[src/rtl/mem_dados_if.sv]
// Request/response bus between the control unit and the data memory.
// Handshake: a request (MemRead or MemWrite high) is taken on a rising edge where ready=1;
// it is answered by a one-cycle done pulse (err alongside for a rejected request).
interface mem_dados_if;
    logic        MemRead;
    logic        MemWrite;
    logic [31:0] addr;
    logic [31:0] wdata;
    logic [31:0] rdata;
    logic        ready;
    logic        done;
    logic        err;

    modport master (output MemRead, MemWrite, addr, wdata,
                    input  rdata, ready, done, err);
    modport slave  (input  MemRead, MemWrite, addr, wdata,
                    output rdata, ready, done, err);
endinterface

[src/rtl/mem_dados.sv]
// Word-addressed data memory with a fixed number of wait states per access.
// An IDLE/BUSY/DONE controller sequences each access; bad requests complete with err.
module mem_dados #(
    parameter int DEPTH = 64,
    parameter int WAIT  = 2
) (
    input  logic       clk,
    input  logic       reset,
    mem_dados_if.slave bus,
    output logic [1:0] dbg_state
);
    localparam int AW = (DEPTH > 1) ? $clog2(DEPTH) : 1;

    typedef enum logic [1:0] {IDLE = 2'd0, BUSY = 2'd1, DONE = 2'd2} state_t;

    state_t        state;
    logic [3:0]    cnt;
    logic          op_rd;
    logic          op_wr;
    logic          op_rej;
    logic [AW-1:0] op_idx;
    logic [31:0]   op_wdata;
    logic [31:0]   mem [DEPTH];

    logic          req;
    logic          req_rej;
    logic          enter_done;
    logic          c_rd;
    logic          c_wr;
    logic          c_rej;
    logic [AW-1:0] c_idx;
    logic [31:0]   c_wdata;
    logic          commit_wr;

    assign dbg_state = state;

    // With WAIT=0 DONE is entered on the acceptance edge itself, so the live
    // request is used there; otherwise the latched copy drives the access.
    always_comb begin
        req        = 1'b0;
        req_rej    = 1'b0;
        enter_done = 1'b0;
        c_rd       = op_rd;
        c_wr       = op_wr;
        c_rej      = op_rej;
        c_idx      = op_idx;
        c_wdata    = op_wdata;
        commit_wr  = 1'b0;

        req     = (state == IDLE) && (bus.MemRead || bus.MemWrite);
        req_rej = (bus.MemRead && bus.MemWrite) ||
                  (bus.addr[1:0] != 2'b00) ||
                  ({2'b00, bus.addr[31:2]} >= 32'(DEPTH));
        enter_done = (req && (WAIT == 0)) || ((state == BUSY) && (cnt == 4'd1));

        if (state == IDLE) begin
            c_rd    = bus.MemRead;
            c_wr    = bus.MemWrite;
            c_rej   = req_rej;
            c_idx   = bus.addr[AW+1:2];
            c_wdata = bus.wdata;
        end

        commit_wr = enter_done && c_wr && !c_rej && !reset;
    end

    always_ff @(posedge clk or posedge reset) begin
        if (reset) begin
            state     <= IDLE;
            cnt       <= 4'd0;
            bus.ready <= 1'b1;
            bus.done  <= 1'b0;
            bus.err   <= 1'b0;
            bus.rdata <= 32'h0;
            op_rd     <= 1'b0;
            op_wr     <= 1'b0;
            op_rej    <= 1'b0;
            op_idx    <= '0;
            op_wdata  <= 32'h0;
        end else begin
            bus.done <= 1'b0;
            bus.err  <= 1'b0;
            if (enter_done) begin
                state     <= DONE;
                cnt       <= 4'd0;
                bus.ready <= 1'b0;
                bus.done  <= 1'b1;
                bus.err   <= c_rej;
                if (c_rd && !c_rej) begin
                    bus.rdata <= mem[c_idx];
                end
            end else begin
                case (state)
                    IDLE: begin
                        if (req) begin
                            state     <= BUSY;
                            cnt       <= 4'(WAIT);
                            bus.ready <= 1'b0;
                        end
                    end
                    BUSY: cnt <= cnt - 4'd1;
                    DONE: begin
                        state     <= IDLE;
                        bus.ready <= 1'b1;
                    end
                    default: begin
                        state     <= IDLE;
                        bus.ready <= 1'b1;
                    end
                endcase
            end
            if (req) begin
                op_rd    <= bus.MemRead;
                op_wr    <= bus.MemWrite;
                op_rej   <= req_rej;
                op_idx   <= bus.addr[AW+1:2];
                op_wdata <= bus.wdata;
            end
        end
    end

    // The array is not reset; a write lands only on an unreset edge entering DONE.
    always_ff @(posedge clk) begin
        if (commit_wr) begin
            mem[c_idx] <= c_wdata;
        end
    end
endmodule

[src/flat_wrapper.sv]
// flat-port wrapper written by rule: the top's interface ports become plain ports
module mem_dados_flat 
#(
    parameter int DEPTH = 64,
    parameter int WAIT  = 2
)
  (clk, reset, dbg_state, bus_MemRead, bus_MemWrite, bus_addr, bus_wdata, bus_rdata, bus_ready, bus_done, bus_err);
  mem_dados_if bus_i ();
  input  logic clk;
  input  logic reset;
  output logic [1:0] dbg_state;
  input wire logic [$bits(bus_i.MemRead)-1:0] bus_MemRead;
  input wire logic [$bits(bus_i.MemWrite)-1:0] bus_MemWrite;
  input wire logic [$bits(bus_i.addr)-1:0] bus_addr;
  input wire logic [$bits(bus_i.wdata)-1:0] bus_wdata;
  output wire logic [$bits(bus_i.rdata)-1:0] bus_rdata;
  output wire logic [$bits(bus_i.ready)-1:0] bus_ready;
  output wire logic [$bits(bus_i.done)-1:0] bus_done;
  output wire logic [$bits(bus_i.err)-1:0] bus_err;
  assign bus_i.MemRead = bus_MemRead;
  assign bus_i.MemWrite = bus_MemWrite;
  assign bus_i.addr = bus_addr;
  assign bus_i.wdata = bus_wdata;
  assign bus_rdata = bus_i.rdata;
  assign bus_ready = bus_i.ready;
  assign bus_done = bus_i.done;
  assign bus_err = bus_i.err;
  mem_dados #(.DEPTH(DEPTH), .WAIT(WAIT)) u_core (.clk(clk), .reset(reset), .bus(bus_i), .dbg_state(dbg_state));
endmodule
[config.mk]
export PLATFORM = asap7
export DESIGN_NAME = mem_dados_flat
export DESIGN_NICKNAME = d
export VERILOG_FILES = /design/src/rtl/mem_dados_if.sv /design/src/rtl/mem_dados.sv /design/src/flat_wrapper.sv
export SDC_FILE = /design/constraint.sdc
export NUM_CORES = 2
export LEC_CHECK = 0
export ABC_CLOCK_PERIOD_IN_PS = 890
export BUFFER_PORTS_ARGS = -buffer_cell BUFx2_ASAP7_75t_R
export CORE_UTILIZATION = 55
export CORNER = WC
export CTS_CLUSTER_SIZE = 10
export DETAILED_ROUTE_END_ITERATION = 16
export PLACE_DENSITY = 0.76
export SYNTH_ARGS = -nofsm -noshare
export SYNTH_HDL_FRONTEND = slang
export SYNTH_SLANG_ARGS = --single-unit
[constraint.sdc]
# times in ps, capacitances in fF
create_clock -name clk -period 890 [get_ports clk]
set_clock_uncertainty 5 [all_clocks]
set_input_delay 178 -clock clk [delete_from_list [all_inputs] [get_ports clk]]
set_output_delay 178 -clock clk [all_outputs]
set_load 2 [all_outputs]
[asap7_excerpts/config.mk]
# Excerpt of asap7/config.mk
# A value set with ?= is a default, which the design's own settings replace.
export DONT_USE_CELLS          = *x1p*_ASAP7* *xp*_ASAP7*
export DONT_USE_CELLS          += SDF* ICG*
export IO_PLACER_H             ?= M4
export IO_PLACER_V             ?= M5
export MIN_ROUTING_LAYER       ?= M2
export MIN_CLK_ROUTING_LAYER   ?= M4
export MAX_ROUTING_LAYER       ?= M7
[asap7_excerpts/tech.lef]
# Excerpt of asap7/lef/asap7_tech_1x_201209.lef
LAYER M2
  TYPE ROUTING ;
  DIRECTION HORIZONTAL ;
  WIDTH 0.018 ;
  PITCH 0.045 0.036 ;
END M2
LAYER M3
  TYPE ROUTING ;
  DIRECTION VERTICAL ;
  PITCH 0.036 ;
  WIDTH 0.018 ;
END M3
LAYER M4
  TYPE ROUTING ;
  DIRECTION HORIZONTAL ;
  PITCH 0.048 ;
  WIDTH 0.024 ;
END M4
LAYER M5
  TYPE ROUTING ;
  DIRECTION VERTICAL ;
  PITCH 0.048 ;
  WIDTH 0.024 ;
END M5
LAYER M6
  TYPE ROUTING ;
  DIRECTION HORIZONTAL ;
  PITCH 0.064 ;
  WIDTH 0.032 ;
END M6
LAYER M7
  TYPE ROUTING ;
  DIRECTION VERTICAL ;
  PITCH 0.064 ;
  WIDTH 0.032 ;
  TYPE ROUTING ;
  DIRECTION VERTICAL ;
END M7
# Excerpt of asap7/lef/asap7sc7p5t_28_R_1x_220121a.lef
SITE asap7sc7p5t
  CLASS CORE ;
  SIZE 0.054 BY 0.270 ;
END asap7sc7p5t
[asap7_excerpts/setRC.tcl]
# Excerpt of asap7/setRC.tcl
# kohm/um and fF/um, for estimates until the routed wires are extracted.
set_layer_rc -layer M2 -resistance 4.62311E-02 -capacitance 1.84542E-01
set_layer_rc -layer M3 -resistance 3.63251E-02 -capacitance 1.53955E-01
set_layer_rc -layer M4 -resistance 2.03083E-02 -capacitance 1.89434E-01
set_layer_rc -layer M5 -resistance 1.93005E-02 -capacitance 1.71593E-01
set_layer_rc -layer M6 -resistance 1.18619E-02 -capacitance 1.76146E-01
set_layer_rc -layer M7 -resistance 1.25311E-02 -capacitance 1.47030E-01
set_wire_rc -signal -resistance 3.23151E-02 -capacitance 1.73323E-01
set_wire_rc -clock -resistance 5.13971E-02 -capacitance 1.44549E-01
[asap7_excerpts/cells.lib]
/* Parts of the Liberty data used for synthesis and timing (excerpt, values as in the source). It
   holds, for a selection of cell families, the type with the most instances after synthesis. Some
   cells of the worst setup path after synthesis are included. Some of that path's arcs have their
   delay table, in full. Where several tables fit an arc's edges, the slowest sets its delay; tables
   that set no delay on this path are left out. The other tables are samples, cut to their first
   index points. Units and nominal conditions, the same in each file, are given once. Other cells,
   attributes and tables are omitted. */
/* asap7/lib/NLDM/asap7sc7p5t_AO_RVT_SS_nldm_211120.lib.gz */
library (asap7sc7p5t_AO_RVT_SS_nldm_211120) {
  delay_model : table_lookup;
  capacitive_load_unit (1,ff);
  leakage_power_unit : "1pW";
  time_unit : "1ps";
  voltage_unit : "1V";
  nom_temperature : 100;
  nom_voltage : 0.63;
  operating_conditions (PVT_0P63V_100C) {
    process : 1;
    temperature : 100;
    voltage : 0.63;
  }
  lu_table_template (delay_template_7x7_x1) {
    variable_1 : input_net_transition;
    variable_2 : total_output_net_capacitance;
  }
  cell (AO21x1_ASAP7_75t_R) {
    area : 0.08748;
    leakage_power () {
      value : 1595.57;
    }
    pin (Y) {
      direction : output;
      function : "(A1 * A2) + (B)";
      max_capacitance : 46.08;
      timing () {
        related_pin : "B";
        timing_sense : positive_unate;
        timing_type : combinational;
        when : "(!A1 * A2)";
        cell_rise (delay_template_7x7_x1) {
          index_1 ("5, 10, 20, 40, 80, 160, 320");
          index_2 ("0.72, 1.44, 2.88, 5.76, 11.52, 23.04, 46.08");
          values ( \
            "19.6543, 24.6058, 34.0038, 52.509, 89.3497, 162.938, 310.063", \
            "21.4816, 26.4092, 35.837, 54.3619, 91.2158, 164.803, 311.894", \
            "25.0036, 29.9268, 39.3891, 57.9067, 94.7838, 168.369, 315.478", \
            "30.6768, 35.6699, 45.143, 63.7159, 100.612, 174.238, 321.329", \
            "38.6171, 43.681, 53.1996, 71.8767, 108.809, 182.415, 329.525", \
            "49.503, 54.7643, 64.3441, 82.9674, 120.145, 193.583, 340.705", \
            "64.017, 69.8778, 79.7196, 98.3889, 135.352, 209.259, 356.42" \
          );
        }
      }
    }
    pin (A1) {
      direction : input;
      capacitance : 0.514506;
    }
    pin (A2) {
      direction : input;
      capacitance : 0.528252;
    }
    pin (B) {
      direction : input;
      capacitance : 0.529141;
    }
  }
}
/* asap7/lib/NLDM/asap7sc7p5t_INVBUF_RVT_SS_nldm_220122.lib.gz */
library (asap7sc7p5t_INVBUF_RVT_SS_nldm_211120) {
  lu_table_template (delay_template_7x7_x1) {
    variable_1 : input_net_transition;
    variable_2 : total_output_net_capacitance;
  }
  cell (INVx1_ASAP7_75t_R) {
    area : 0.04374;
    leakage_power () {
      value : 707.158;
    }
    pin (Y) {
      direction : output;
      function : "!A";
      max_capacitance : 46.08;
      timing () {
        related_pin : "A";
        timing_sense : negative_unate;
        timing_type : combinational;
        cell_rise (delay_template_7x7_x1) {
          index_1 ("5, 10, 20, 40, 80, 160, 320");
          index_2 ("0.72, 1.44, 2.88, 5.76, 11.52, 23.04, 46.08");
          values ( \
            "9.93603, 14.6233, 23.8787, 42.3144, 79.1168, 152.711, 299.817", \
            "11.7055, 16.4251, 25.6911, 44.1006, 80.8881, 154.471, 301.598", \
            "15.21, 20.0288, 29.3156, 47.7034, 84.4857, 158.116, 305.027", \
            "20.1677, 26.8262, 36.9058, 55.3468, 92.0173, 165.379, 312.396", \
            "26.7299, 36.0015, 49.924, 70.5385, 107.323, 180.453, 327.172", \
            "35.0102, 47.861, 67.3146, 96.2208, 137.845, 211.234, 357.597", \
            "45.5214, 63.2034, 89.6068, 130.32, 188.379, 272.288, 419.513" \
          );
        }
      }
    }
    pin (A) {
      direction : input;
      capacitance : 0.578766;
    }
  }
}
/* asap7/lib/NLDM/asap7sc7p5t_OA_RVT_SS_nldm_211120.lib.gz */
library (asap7sc7p5t_OA_RVT_SS_nldm_211120) {
  power_lut_template (power_template_7x7_x1) {
    variable_1 : input_transition_time;
    variable_2 : total_output_net_capacitance;
  }
  cell (OA211x2_ASAP7_75t_R) {
    area : 0.11664;
    leakage_power () {
      value : 2244.72;
    }
    pin (Y) {
      direction : output;
      function : "(A1 * B * C) + (A2 * B * C)";
      max_capacitance : 92.16;
      internal_power () {
        related_pin : "C";
        when : "(!A1 * A2 * B)";
        rise_power (power_template_7x7_x1) {
          index_1 ("5, 10");
          index_2 ("1.44, 2.88");
          values ( \
            "0.144204, 0.147983", \
            "0.143526, 0.147316" \
          );
        }
      }
    }
    pin (A1) {
      direction : input;
      capacitance : 0.452518;
    }
    pin (A2) {
      direction : input;
      capacitance : 0.481403;
    }
    pin (B) {
      direction : input;
      capacitance : 0.364942;
    }
    pin (C) {
      direction : input;
      capacitance : 0.375156;
    }
  }
}
/* asap7/lib/NLDM/asap7sc7p5t_SIMPLE_RVT_SS_nldm_211120.lib.gz */
library (asap7sc7p5t_SIMPLE_RVT_SS_nldm_211120) {
  power_lut_template (power_template_7x7_x1) {
    variable_1 : input_transition_time;
    variable_2 : total_output_net_capacitance;
  }
  cell (AND3x1_ASAP7_75t_R) {
    area : 0.08748;
    leakage_power () {
      value : 1507.8;
    }
    pin (Y) {
      direction : output;
      function : "(A * B * C)";
      max_capacitance : 46.08;
    }
    pin (A) {
      direction : input;
      capacitance : 0.548668;
    }
    pin (B) {
      direction : input;
      capacitance : 0.511133;
    }
    pin (C) {
      direction : input;
      capacitance : 0.510343;
    }
  }
  cell (NAND2x1_ASAP7_75t_R) {
    area : 0.08748;
    leakage_power () {
      value : 1019.9;
    }
    pin (Y) {
      direction : output;
      function : "(!A) + (!B)";
      max_capacitance : 46.08;
      internal_power () {
        related_pin : "B";
        rise_power (power_template_7x7_x1) {
          index_1 ("5, 10");
          index_2 ("0.72, 1.44, 2.88");
          values ( \
            "0.154834, 0.159677, 0.1632", \
            "0.148475, 0.154539, 0.158739" \
          );
        }
      }
    }
    pin (A) {
      direction : input;
      capacitance : 0.924899;
    }
    pin (B) {
      direction : input;
      capacitance : 0.924444;
    }
  }
}
Word level (Yosys, flattened, before mapping)
Memory sizes are Yosys's and may differ from the RTL's. A register that Yosys moved wholly into a read port is not among the register bits.
Index checks and enable logic that the tools add are counted.

operators by class
  muxes and demuxes = 18
  equal/unequal tests = 4
  order comparisons = 1
  add/sub/neg operators = 1
  reductions and logical operators = 18

operators by type and width
  kind                                                                number
  two-way mux 32 bit                                                  1
  greater-or-equal comparator 30 x 7 -> 1 bit, second input constant  1
  two-way mux 1 bit                                                   9
  two-way mux 4 bit                                                   2
  one-hot mux 4 bit (2 select lines)                                  1
  logical AND 1 bit                                                   7
  two-way mux 6 bit                                                   1
  AND reduction 2 bit                                                 3
  equality test 4 x 1 -> 1 bit, second input constant                 1
  two-way mux 2 bit                                                   2
  one-hot mux 2 bit (2 select lines)                                  1
  subtractor 4 x 1 -> 4 bit, second input constant                    1
  logical OR 1 bit                                                    3
  inequality test 3 x 1 -> 1 bit, second input constant               1
  nonzero test 3 bit                                                  1
  equality test 2 x 1 -> 1 bit, second input constant                 1
  logical NOT 1 bit                                                   2
  logical NOT 2 bit                                                   1
  inequality test 2 x 1 -> 1 bit, second input constant               1
  one-hot mux 1 bit (2 select lines)                                  1
  nonzero test 2 bit                                                  1

word-level totals
  input port bits = 68
  logic and storage cells = 53
  memories = 1
  output and inout bits = 37
  bits in writable memories = 2048
  register bits = 50

memories
  memory      depth  bits a word  read ports  clocked after Yosys merged registers in  wr ports  line             RTL
  u_core.mem  64     32           1           1                                        1         mem_dados.sv:23  logic [31:0] mem [DEPTH];

Logic depth before layout (Yosys ltp)
  depth after elaboration = 9
  depth in mapped cells = 12
  gate-level depth less buffers = 7

Worst setup path after synthesis
OpenSTA, ideal clock, no wires.

  path type = input-to-reg
  start = input reset
  end = memory u_core.mem[10][31]
  arrival time = 970.0 ps
  stages = 8
  data required time = 856.1 ps
  library setup time = 28.9 ps
  setup slack = -113.9 ps
  path buffers = 3
  cells stage by stage = INVx1 > AND5x2 > AND2x2 > BUFx2 > BUFx3 > BUFx2 > AND3x1 > AO21x1

between the ends
  longest elaborated chain between the ends = 4

RTL lines
  item                                     line                RTL
  from (decl)                              flat_wrapper.sv:10  input logic reset;
  logical NOT 1 bit                        mem_dados.sv:64     commit_wr = enter_done && c_wr && !c_rej && !reset;
  logical AND 1 bit                        mem_dados.sv:64
  two-way mux 1 bit                        mem_dados.sv:124    if (commit_wr) begin
  two-way mux 1 bit (not written as such)  mem_dados.sv:125    mem[c_idx] <= c_wdata;
  to (decl)                                mem_dados.sv:23

Every way passes these cells.

Final worst setup path
  start = register u_core.state[0] (netlist: u_core.dbg_state[0])
  end = register, netlist name u_core.bus.rdata[9]

between the ends
  longest elaborated chain between the ends = 5
  elaborated cells between the ends (all ways) = 9
  classes of those cells = 1 x eq/ne; 3 x mux; 5 x reduce/logical

RTL lines
  item                           line             RTL
  from (decl)                    mem_dados.sv:16  state_t state;
  from (signal assigned)         mem_dados.sv:69  state <= IDLE;
  from (signal assigned)         mem_dados.sv:84  state <= DONE;
  from (signal assigned)         mem_dados.sv:96  state <= BUSY;
  logical NOT 2 bit              mem_dados.sv:56  if (state == IDLE) begin
  two-way mux 1 bit              mem_dados.sv:56
  logical NOT 1 bit              mem_dados.sv:89  if (c_rd && !c_rej) begin
  logical AND 1 bit              mem_dados.sv:89
  AND reduction 2 bit (no line)  --

Parallel ways exist; a longest one is shown, timed or not.
A chain may end at the register's enable or synchronous reset.

Use of the excerpt's cells after synthesis
instances and area
  library cell                   number  area of all instances (um^2)
  OA211x2                        2530    295.099
  NAND2x1                        2203    192.718
  INVx1                          2097    91.723
  AO21x1                         2087    182.571
  AND3x1                         2062    180.384
  types not in the excerpt (31)  5029    877.949
  all cells                      16008   1820.444

Worst setup path after synthesis, arc by arc
OpenSTA, ideal clock, no wires.

start of the path
  path type = input-to-reg
  input arrival = 178.0 ps

arcs
  library cell  timing arc  edge in and out  input slew (ps)  output load (fF)  arc delay (ps)  output arrival (ps)
  INVx1         A -> Y      fall -> rise     0.0              58.94             380.1           558.1
  AND5x2        B -> Y      rise -> rise     834.6            3.94              162.4           720.5
  AND2x2        B -> Y      rise -> rise     59.9             1.52              44.1            764.6
  BUFx2         A -> Y      rise -> rise     20.5             5.15              42.9            807.5
  BUFx3         A -> Y      rise -> rise     42.1             7.16              47.9            855.4
  BUFx2         A -> Y      rise -> rise     40.3             5.29              50.2            905.5
  AND3x1        A -> Y      rise -> rise     43.3             0.53              41.4            946.9
  AO21x1        B -> Y      rise -> rise     18.2             0.52              23.0            970.0

at the end point
  arrival time = 970.0 ps
  data required time = 856.1 ps
  setup slack = -113.9 ps

==> impl_metrics.env <==
export IMPL_place_ws_ps=89.2
export IMPL_outcome="complete, no violations"
export IMPL_drcViolationCount=0
export IMPL_regToRegSetupSlack_ps=62
export IMPL_m4WireLength_um=10000
export IMPL_fin_setup_tns_ps=0
export IMPL_final_util_pct=57.8
export IMPL_powerDensity_nw_per_um2=5480
export IMPL_die_y_um=59.5
export IMPL_grt_pass1_vias=127000
export IMPL_slew_headroom_pct=4.51
export IMPL_reg2reg_to="u_core.bus.rdata[9]"
export IMPL_yosysTopAreaCell="DFFHQNx1"
export IMPL_dp_hpwl_um=33100
export IMPL_wl_um=53700
export IMPL_synth_top_area_share_pct=32.8
export IMPL_final_max_slew_violation_count=0
export IMPL_wl_m3_um=25800
export IMPL_cts_buffers=234
export IMPL_final_hold_viol_count=0
export IMPL_synth_seq_area_share_pct=34.5
export IMPL_grt_pass1_wl_um=76400
export IMPL_reg2reg_from="u_core.dbg_state[0]"
export IMPL_tightest_slew_ps=306
export IMPL_rows=212
export IMPL_cts_buffer_depth=4
export IMPL_startpoint_type="flip-flop"
export IMPL_port_buffers=104
export IMPL_synth_distinct_cells=36
export IMPL_clock_latency_ps=187
export IMPL_nets=15500
export IMPL_root_buffer="BUFx16f"
export IMPL_place_gp_congestion=0.607
export IMPL_ctsResizeCount=0
export IMPL_synth_warnings=1
export IMPL_cts_tree="done"
export IMPL_layout_drive_gt1_share_pct=28.0
export IMPL_track_usage_pct=17.2
export IMPL_numClockSinks=2130
export IMPL_ant_nets=0
export IMPL_min_from="bus_wdata[29]"
export IMPL_die_w_um=59.5
export IMPL_setup_viol=0
export IMPL_critPathMaxFanout=80
export IMPL_vias=150000
export IMPL_grt_max_degree=97
export IMPL_total_power_mw=10.4
export IMPL_worst_r2r_path_depth=9
export IMPL_clk_pin_slew_ps=17
export IMPL_critPathArrivalTime_ps=985
export IMPL_synth_area_um2=1820
export IMPL_fin_ws_ps=61.9
export IMPL_holdPathEnd="u_core.op_wdata[29]"
export IMPL_diodes=0
export IMPL_io_pins=105
export IMPL_area_growth_pct=4.37
export IMPL_post_drt_wl_per_cell_um=3.34
export IMPL_start_util_pct=55.4
export IMPL_synth_area_leaders="DFFHQNx1, OA211x2, NAND2x1"
export IMPL_synth_seq_cells=2130
export IMPL_dr_pass1_iters=5
export IMPL_avgSynthCellArea_um2=0.114
export IMPL_cts_htree_levels=4
export IMPL_cp_required_ps=1046
export IMPL_avgViaCountPerCell=9.35
export IMPL_critical_path_class="flip-flop to flip-flop"
export IMPL_leakagePower_nw=25900
export IMPL_synth_cells=16000
export IMPL_fin_crit_ps=828
export IMPL_max_vdd_ir_drop_mv=3.53
export IMPL_min_path_type="input port to flip-flop"
export IMPL_core_um2=3290
export IMPL_wl_m2_um=16300
export IMPL_clock_fmax_mhz=1210
export IMPL_drt_initial_drc_count=4580
export IMPL_drv_cap=0
export IMPL_overflow=0
export IMPL_worst_hold_path_num_cells=2
export IMPL_fp_dieArea_um2=3540
export IMPL_end_kind="flip-flop"
export IMPL_post_route_period_util_pct=93.0
export IMPL_rsz0062_at_grt="false"
## what timing repair did
action,in CTS,in global routing
setup buffers,0,0
hold buffers,1,0
endpoints found under the setup margin,0,0
hold endpoints to repair,20,0
## sequential cells by signal, indices dropped and copies added, names as in the netlist, 2 cells and up
signal / count
u_core.dbg_state: 2
u_core.cnt: 4
u_core.op_wdata: 32
u_core.op_idx: 6
u_core.bus.rdata: 32
u_core.mem: 2048
## metrics by stage
step / std cells / hold slack (ps) / instance area (um2)
CTS: 16100 / 3.84 / 1900
global route: 16100 / 17.1 / 1900
floorplan: 16100 / 74.4 / 1820
finish: 16100 / 27.7 / 1900
global placement: 15800 / 79.9 / 1790
detailed placement: 15800 / 78.5 / 1790
## cell usage in the layout, fill, tap and decap left out, drive strengths merged
master        n
DFFHQN     2048
OAI21         5
DFFASRHQN    82
AOI211        2
INV        2099
TIEHI        82
OA211      2530
OR2           7
CKINVDC       7
AO22         90
AO221         1
AND3       2062
OAI22         1
OA31          1
AND4          2
AND2         15
NOR2         22
NAND3         2
BUF        1138
OR3           8
AO211         2
OR5           3
AO21       2087
OA22          3
AO32         43
NAND2      2204
AOI21         3
AOI22         1
OR4         288
AND5          1
OA21        614
## worst max-delay path: stages, from the launching register on
cell	delay [ps]
DFFASRHQNx1	146
AND2x4	82
BUFx6f	61
BUFx6f	52
OA211x2	114
OA21x2	40
OR4x1	56
AO22x1	65
OR4x1	66
OA21x2	38
## cell usage after synthesis
master / number
OA211x2: 2530
NAND2x1: 2203
INVx1: 2097
AO21x1: 2087
AND3x1: 2062
DFFHQNx1: 2048
BUFx2: 1678
OA21x2: 614
OR4x1: 288
BUFx3: 95
AO22x1: 90
DFFASRHQNx1: 82
AO32x1: 43
NOR2x1: 22
AND2x2: 13
OR3x1: 8
OR2x2: 7
BUFx6f: 6
OAI21x1: 5
AOI21x1: 3
BUFx4f: 3
OA22x2: 3
OR5x1: 3
AND2x4: 2
AND4x1: 2
AO211x2: 2
AOI211x1: 2
NAND3x1: 2
AND5x2: 1
AO221x1: 1
AOI22x1: 1
INVx2: 1
NAND2x2: 1
OA31x2: 1
OAI22x1: 1
TIEHIx1: 1
## power by group
part	internal, mW	switching [mW]	total (mW)
clock	2.09	0.941	3.03
combinational	2.00	3.04	5.06
sequential	2.29	0.0357	2.33
total	6.38	4.02	10.4
## how the worst max path moves through the flow
| stage | start | endpoint | slack [ps] | cells after the start |
|---|---|---|---|---|
| finish | u_core.dbg_state[0] | u_core.bus.rdata[9] | 62 | 9 |
| global route | u_core.dbg_state[0] | u_core.bus.rdata[3] | 64 | 8 |
| CTS | u_core.dbg_state[0] | u_core.bus.rdata[8] | 92 | 8 |
| detailed placement | bus_addr[2] | u_core.bus.rdata[18] | 89 | 10 |
| global placement | bus_addr[2] | u_core.bus.rdata[18] | 91 | 10 |
| floorplan | reset | u_core.mem[10][31] | 121 | 8 |
## kinds of logic (layout without fill, tap and decap cells)
group / Yosys count / after routing / synth area share (%)
compound gates: 5383 / 5383 / 30.8
other cells: 1 / 82 / 0.00240
simple gates: 4614 / 4614 / 22.4
buf+inv: 3880 / 3244 / 12.3
flops: 2130 / 2130 / 34.5
## routing by layer
metal / part of all wire (%) / track usage, %
M7: 0.020 / 0.0279
M2: 30 / 39.5
M6: 0.10 / 0.0553
M5: 2.8 / 3.24
M4: 19 / 5.77
M3: 48 / 35.4
## layout make-up
cell class	instances	area, um2
Multi-Input combinational cell	9997	969
Tie cell	82	3.59
Fill cell	16900	1390
Sequential cell	2130	628
Timing Repair Buffer	866	81.6
Tap cell	638	18.6
Clock buffer	272	104
Inverter	2098	91.8
Clock inverter	8	3.38
Power figures use the tool's default switching activity.
